## config.mk

```make
export PLATFORM = ihp-sg13g2
export DESIGN_NAME = serial_adder
export DESIGN_NICKNAME = d
export VERILOG_FILES = /design/src/rtl/serial_adder.sv
export SDC_FILE = /design/constraint.sdc
export NUM_CORES = 1
export LEC_CHECK = 0
export ABC_AREA = 1
export BUFFER_PORTS_ARGS = -buffer_cell sg13g2_buf_4
export CORE_MARGIN = 20
export CORE_UTILIZATION = 54
export DETAILED_ROUTE_END_ITERATION = 12
export PLACE_DENSITY = 0.83
export SYNTH_ARGS = -nofsm -noshare
export SYNTH_HDL_FRONTEND = slang
export SYNTH_SLANG_ARGS = --single-unit
```

## constraint.sdc

```tcl
create_clock -name clk_i -period 2.75 [get_ports clk_i]
set_clock_uncertainty 0.15 [all_clocks]
set_input_delay 0.1375 -clock clk_i [delete_from_list [all_inputs] [get_ports clk_i]]
set_output_delay 0.1375 -clock clk_i [all_outputs]
set_load 0.01 [all_outputs]
```

## src/rtl/serial_adder.sv

```systemverilog
// Bit-serial adder: one full-add cell plus a carry flop, LSB first, WIDTH+1 cycles per add.
// Start/Busy/Done handshake; result registers only change on completion.
module serial_adder #(
   parameter int unsigned WIDTH = 8
) (
   input  logic             clk_i,
   input  logic             rst_i,
   input  logic             start_i,
   input  logic [WIDTH-1:0] a_i,
   input  logic [WIDTH-1:0] b_i,
   input  logic             carry_in_i,
   output logic [WIDTH-1:0] sum_o,
   output logic             carry_out_o,
   output logic             overflow_o,
   output logic             busy_o,
   output logic             done_o
);

   localparam int unsigned CNT_W = (WIDTH > 1) ? $clog2(WIDTH) : 1;
   localparam int unsigned RES_W = WIDTH - 1;

   typedef enum logic [1:0] {
      S_IDLE = 2'd0,
      S_ADD  = 2'd1,
      S_FIN  = 2'd2
   } state_t;

   state_t             state_q, state_d;
   logic [WIDTH-1:0]   a_q, a_d;
   logic [WIDTH-1:0]   b_q, b_d;
   logic               c_q, c_d;
   logic [RES_W-1:0]   res_q, res_d;
   logic [CNT_W-1:0]   cnt_q, cnt_d;
   logic [WIDTH-1:0]   sum_q, sum_d;
   logic               cout_q, cout_d;
   logic               ovf_q, ovf_d;
   logic               busy_q, busy_d;
   logic               done_q, done_d;

   logic               sum_bit;
   logic               carry_nxt;
   logic               last_bit;

   // Single full-add cell shared across all bit positions.
   assign sum_bit   = a_q[0] ^ b_q[0] ^ c_q;
   assign carry_nxt = (a_q[0] & b_q[0]) | (a_q[0] & c_q) | (b_q[0] & c_q);
   assign last_bit  = (cnt_q == CNT_W'(WIDTH - 1));

   always_ff @(posedge clk_i) begin
      if (rst_i) begin
         state_q <= S_IDLE;
         a_q     <= '0;
         b_q     <= '0;
         c_q     <= 1'b0;
         res_q   <= '0;
         cnt_q   <= '0;
         sum_q   <= '0;
         cout_q  <= 1'b0;
         ovf_q   <= 1'b0;
         busy_q  <= 1'b0;
         done_q  <= 1'b0;
      end else begin
         state_q <= state_d;
         a_q     <= a_d;
         b_q     <= b_d;
         c_q     <= c_d;
         res_q   <= res_d;
         cnt_q   <= cnt_d;
         sum_q   <= sum_d;
         cout_q  <= cout_d;
         ovf_q   <= ovf_d;
         busy_q  <= busy_d;
         done_q  <= done_d;
      end
   end

   always_comb begin
      state_d = state_q;
      a_d     = a_q;
      b_d     = b_q;
      c_d     = c_q;
      res_d   = res_q;
      cnt_d   = cnt_q;
      sum_d   = sum_q;
      cout_d  = cout_q;
      ovf_d   = ovf_q;
      busy_d  = 1'b0;
      done_d  = 1'b0;

      case (state_q)
         S_IDLE: begin
            if (start_i) begin
               a_d     = a_i;
               b_d     = b_i;
               c_d     = carry_in_i;
               cnt_d   = '0;
               busy_d  = 1'b1;
               state_d = S_ADD;
            end
         end
         S_ADD: begin
            a_d = a_q >> 1;
            b_d = b_q >> 1;
            c_d = carry_nxt;
            // Sum bits enter from the MSB side; the final bit completes the word directly.
            res_d = RES_W'({sum_bit, res_q} >> 1);
            if (last_bit) begin
               sum_d   = {sum_bit, res_q};
               cout_d  = carry_nxt;
               ovf_d   = c_q ^ carry_nxt;
               done_d  = 1'b1;
               state_d = S_FIN;
            end else begin
               cnt_d  = cnt_q + CNT_W'(1);
               busy_d = 1'b1;
            end
         end
         S_FIN: begin
            state_d = S_IDLE;
         end
         default: begin
            state_d = S_IDLE;
         end
      endcase
   end

   assign sum_o       = sum_q;
   assign carry_out_o = cout_q;
   assign overflow_o  = ovf_q;
   assign busy_o      = busy_q;
   assign done_o      = done_q;

endmodule

```

==> flow_summary.json, run 1 <==
{
  "ys_types": 17,
  "total_power_uw": 1220,
  "setup_viol": 0,
  "vias": 1492,
  "drtAntennaViolNets": 0,
  "switchingPower_uw": 209,
  "die_area_mm2": 0.0142,
  "path_cells": "dlygate4sd3_1 -> buf_4 -> inv_1 -> buf_1 -> buf_1 -> buf_1 -> nand3_1 -> o21ai_1",
  "critical_path.most_common_cell": "buf_1",
  "clk_pin_slew_ns": 0.04,
  "multi_input_area_mm2": 0.00118,
  "cts_setup_buffers": 0,
  "drive_above_1_share_pct": 14.6,
  "cp-end-kind": "register",
  "final_common_cell": "a21oi_1",
  "wire_per_inst_um": 18.9,
  "htree_num_levels": 3,
  "chipWidth_um": 119,
  "fillerInstances": 283,
  "cts.path.max_buffers": 2,
  "seq_power_share_pct": 70.2,
  "drtIter0Drc": 51,
  "antenna_found_initial": 0,
  "cp-start-kind": "input pin",
  "grt_start_max_net_pins": 9,
  "synth.avg_cell_area_um2": 16.5,
  "top_layer_used": "Metal4",
  "setup_tns_ns": 0,
  "clkLatencyLatePin_ns": 0.22,
  "powerDensity_mw_per_mm2": 279,
  "max_freq_mhz": 688,
  "hold_viol": 0,
  "gr-usage-all-layers_pct": 6.04,
  "pwr-share-comb_pct": 8.1,
  "critPathRequiredTime_ns": 2.69,
  "p_clk_share_pct": 21.8,
  "cp_max_fo": 8,
  "n_antenna_cell": 0,
  "min_period_over_period_pct": 52.9,
  "hold_depth": 4,
  "nets": 317,
  "grt_pass1_vias": 1599,
  "core_mm2": 0.00595,
  "synth_seq_area_share_pct": 59.5,
  "initial_core_util_pct": 56.8,
  "r2r_slack_ns": 1.38,
  "cts_tree": "built",
  "tightest_slew_ns": 0.224,
  "drv_slew": 0,
  "fin_util_pct": 73.9,
  "pre_cts_slack_ns": 1.38,
  "vdd_drop_max_v": 0.00212,
  "critPathLaunch": "rst_i",
  "status": "completed",
  "die-height_um": 119,
  "via_per_inst": 4.94,
  "place_congestion": 0.483,
  "numPortBuffers": 31,
  "p_leak_uw": 0.121,
  "wl_metal2_mm": 3.51,
  "drv_fanout": 0,
  "routed_wl_mm": 5.71,
  "cts_made_buffers": 9,
  "swShare_pct": 17.1,
  "min_period_ns": 1.45,
  "tap_cells": 0,
  "synthCells": 205,
  "p_int_uw": 1020,
  "hpwl_mm": 4.37,
  "syn_area_mm2": 0.00338,
  "dr_wl_metal4_um": 43,
  "critical_path_class": "in2reg",
  "critPathArrivalTime_ns": 1.40,
  "r2r-start": "state_q[1]",
  "layout_common_cells": "44 x a21oi_1, 41 x dfrbpq_1, 41 x tiehi",
  "r2r-end": "a_q[2]",
  "regArea_mm2": 0.00201,
  "min_to": "b_q[3]",
  "cp_slowest_cell": "dlygate4sd3_1",
  "hp-start": "b_i[3]",
  "synth-seq-cells": 41,
  "ios": 32,
  "grt_pass1_wl_mm": 9.45,
  "setup_ws_ns": 1.30,
  "grt_overflow": 0,
  "row_count": 20,
  "slew_headroom_pct": 91.1,
  "firstDrtPassIters": 4,
  "reg2reg_depth": 8,
  "syn_to_final_growth_pct": 30.1,
  "wl_metal3_mm": 2.16,
  "max_stage_delay_ns": 0.36,
  "cap_violations": 0,
  "drc": 0,
  "timing.hold.ws_ns": 0.0135,
  "cts.sinks": 41,
  "rsz0062_at_grt": "false",
  "hp-class": "in2reg",
  "yosysWarnings": 1,
  "root_buffer": "buf_4"
}
-- logic make-up after synthesis --
| kind of cell | after synthesis | share of synthesized area [%] |
|---|---|---|
| other | 1 | 0.215 |
| flip-flops | 41 | 59.5 |
| AO/OA/AOI/OAI | 80 | 21.5 |
| XOR/XNOR | 1 | 0.430 |
| buffers and inverters | 30 | 5.42 |
| AND/OR/NAND/NOR | 52 | 12.9 |
-- final cells by class --
class / count / area share, %
Sequential cell: 41 / 45.7
Clock inverter: 7 / 0.867
Tie cell: 41 / 6.77
Inverter: 20 / 2.52
Clock buffer: 9 / 2.97
Timing Repair Buffer: 51 / 14.4
Multi-Input combinational cell: 133 / 26.8
-- flip-flops by register name, summed over array words and instances (netlist names), 2 cells and up --
name     cells
res_q        7
b_q          8
a_q          8
sum_o        8
state_q      2
cnt_q        3
-- power groups by stage --
stage | combinational (uW) | sequential (uW) | clock [uW]
6_report | 98.9 | 859 | 266
3_5_place_dp | 93.5 | 869 | 0
5_1_grt | 113 | 860 | 298
3_3_place_gp | 90.4 | 868 | 0
2_1_floorplan | 61.3 | 865 | 0
4_1_cts | 96.5 | 859 | 273
-- critical path, delay by kind of cell --
kind | cells | cell delay (ns)
buf+inv | 6 | 1.07
simple gates | 1 | 0.13
compound gates | 1 | 0.06
-- stage by stage --
step           instance area [um2]  cells
2_1_floorplan                 3670    245
3_3_place_gp                  4160    282
3_5_place_dp                  4160    282
4_1_cts                       4380    301
5_1_grt                       4400    302
6_report                      4400    302
-- layer usage --
layer	track usage, %	vias up
Metal1	-	868
Metal2	17.3	612
Metal3	8.13	12
Metal4	0	0
Metal5	0	-
-- worst max-delay path by stage --
stage	endpoint	slack, ns	cells after the start
after CTS	sum_o[3]	1.32	8
after detailed placement	a_q[0]	1.38	8
after floorplan	sum_o[7]	1.73	7
after global placement	a_q[0]	1.43	8
after global routing	a_q[2]	1.25	8
final	sum_o[3]	1.30	8
-- cells in the mapped netlist, drive strengths merged --
library cell,count,area share [%]
xnor2,1,0.43
o21ai,35,9.4
buf,10,2.1
nor3,1,0.27
nand2b,2,0.54
a21oi,44,12
nor2b,15,4.0
nand2,17,3.8
tiehi,1,0.21
a22oi,1,0.32
nand3,9,2.4
inv,20,3.3
nor2,8,1.9
dfrbpq,41,59
-- repair_timing --
item                                    4_1_cts  5_1_grt
endpoints found under the hold margin         6        1
resized for setup                             0        0
hold buffers                                  3        1
endpoints found under the setup margin        0        0
No activity file was read; power rests on OpenSTA's default activity.
==> inputs of run 2 (changes only) <==
CORE_UTILIZATION = 50   (was 54)
PLACE_DENSITY = 0.81   (was 0.83)
clock period = 1.2 ns   (was 2.75 ns; I/O delays follow)
==> flow_summary.json, run 2 (synthesis gave the netlist of run 1 again) <==
{
  "cp-start-kind": "input pin",
  "top_layer_used": "Metal4",
  "placed_area_mm2": 0.00423,
  "die-height_um": 122,
  "pwr-share-comb_pct": 9.5,
  "rsz0062_at_grt": "false",
  "cts.path.max_buffers": 2,
  "via_per_inst": 5.01,
  "hp-class": "reg2reg",
  "min_period_over_period_pct": 94.0,
  "drtIter0Drc": 43,
  "status": "completed",
  "drv_slew": 0,
  "vdd_drop_max_v": 0.0104,
  "switchingPower_uw": 486,
  "tightest_slew_ns": 0.216,
  "n_antenna_cell": 0,
  "critical_path.most_common_cell": "o21ai_1",
  "slew_headroom_pct": 91.4,
  "hold_viol": 0,
  "p_int_uw": 2360,
  "cp-end-kind": "register",
  "nets": 338,
  "min_period_ns": 1.13,
  "grt_pass1_wl_mm": 9.73,
  "hpwl_mm": 4.34,
  "die_area_mm2": 0.0149,
  "cts_tree": "built",
  "layout_common_cells": "44 x a21oi_1, 41 x dfrbpq_1, 41 x tiehi",
  "initial_core_util_pct": 52.2,
  "root_buffer": "buf_4",
  "row_count": 21,
  "place_congestion": 0.476,
  "drive_above_1_share_pct": 14.9,
  "drtAntennaViolNets": 0,
  "cts.sinks": 41,
  "grt_start_max_net_pins": 9,
  "fin_area_mm2": 0.00471,
  "swShare_pct": 17.1,
  "p_leak_uw": 0.146,
  "critical_path_class": "in2reg",
  "path_cells": "dlygate4sd3_1 -> buf_4 -> o21ai_1 -> inv_1 -> buf_1 -> o21ai_1 -> a21oi_1",
  "ios": 32,
  "numPortBuffers": 31,
  "tap_cells": 0,
  "drv_fanout": 0,
  "grt_overflow": 0,
  "dr_wl_metal4_um": 81,
  "p_clk_share_pct": 21.4,
  "vias": 1617,
  "cts_made_buffers": 9,
  "max_freq_mhz": 886,
  "clkLatencyLatePin_ns": 0.23,
  "final_common_cell": "a21oi_1",
  "htree_num_levels": 3,
  "wl_metal3_mm": 2.31,
  "max_stage_delay_ns": 0.36,
  "grt_pass1_vias": 1682,
  "drc": 0,
  "powerDensity_mw_per_mm2": 605,
  "seq_power_share_pct": 69.1,
  "cp_slowest_cell": "dlygate4sd3_1",
  "gr-usage-all-layers_pct": 6.12,
  "syn_to_final_growth_pct": 39.3,
  "cap_violations": 0,
  "chipWidth_um": 122,
  "critPathRequiredTime_ns": 1.16,
  "setup_viol": 0,
  "setup_tns_ns": 0,
  "firstDrtPassIters": 4,
  "cp_max_fo": 8,
  "antenna_found_initial": 0,
  "wl_metal2_mm": 3.59,
  "critPathArrivalTime_ns": 1.09,
  "clk_pin_slew_ns": 0.04,
  "routed_wl_mm": 5.98,
  "wire_per_inst_um": 18.5,
  "core_mm2": 0.00648
}
==> run 2: through the flow <==
| step | total power [uW] | util [%] | setup WS (ns) | hold slack [ns] | std cells |
|---|---|---|---|---|---|
| global route | 2950 | 72.7 | 0.00113 | 0.163 | 323 |
| finish | 2850 | 72.7 | 0.0716 | 0.151 | 323 |
| CTS | 2850 | 72.6 | 0.0693 | 0.152 | 323 |
| global placement | 2210 | 65.2 | 0.159 | 0.0659 | 288 |
| floorplan | 2120 | - | 0.181 | -0.0373 | 245 |
| detailed placement | 2210 | 65.2 | 0.108 | 0.0662 | 288 |
==> run 2: final timing paths <==
| kind | startpoint | to | slack (ns) | depth (start not counted) |
|---|---|---|---|---|
| worst max register to register | cnt_q[0] | sum_o[5] | 0.12 | 5 |
| worst max-delay path | start_i | a_q[2] | 0.07 | 7 |
| worst min-delay path | sum_o[2] | sum_o[2] | 0.15 | 2 |
| worst min register to register | sum_o[2] | sum_o[2] | 0.15 | 2 |
==> run 2: metal layers <==
| metal | up-vias | GRT usage (%) |
|---|---|---|
| Metal5 | - | 0 |
| Metal2 | 690 | 16.7 |
| Metal1 | 909 | - |
| Metal3 | 18 | 8.79 |
| Metal4 | 0 | 0 |
==> run 2: timing repair <==
item,in CTS,in global routing
setup endpoints to repair,0,2
resized for setup,0,1
hold endpoints to repair,21,0
setup buffers,0,0
hold buffers,19,0
==> run 2: critical path: cells and delay by family <==
kind / cells / cell delay [ns]
buffers and inverters: 4 / 0.73
AO/OA/AOI/OAI: 3 / 0.30
==> run 2: cell type report <==
| cell class | count | area, um2 |
|---|---|---|
| flip-flops and latches | 41 | 2010 |
| fillers | 288 | 1770 |
| multi-input cells | 133 | 1180 |
| repair buffers | 72 | 942 |
| tie cells | 41 | 298 |
| clock buffers | 9 | 131 |
| inverters | 20 | 111 |
| clock inverters | 7 | 38.1 |
==> run 2: power groups by stage <==
stage          Sequential [uW]  Clock, uW  Combinational (uW)
5_1_grt                   1970        681                 303
3_5_place_dp              1990          0                 225
3_3_place_gp              1990          0                 218
2_1_floorplan             1980          0                 141
4_1_cts                   1970        622                 265
6_report                  1970        611                 270
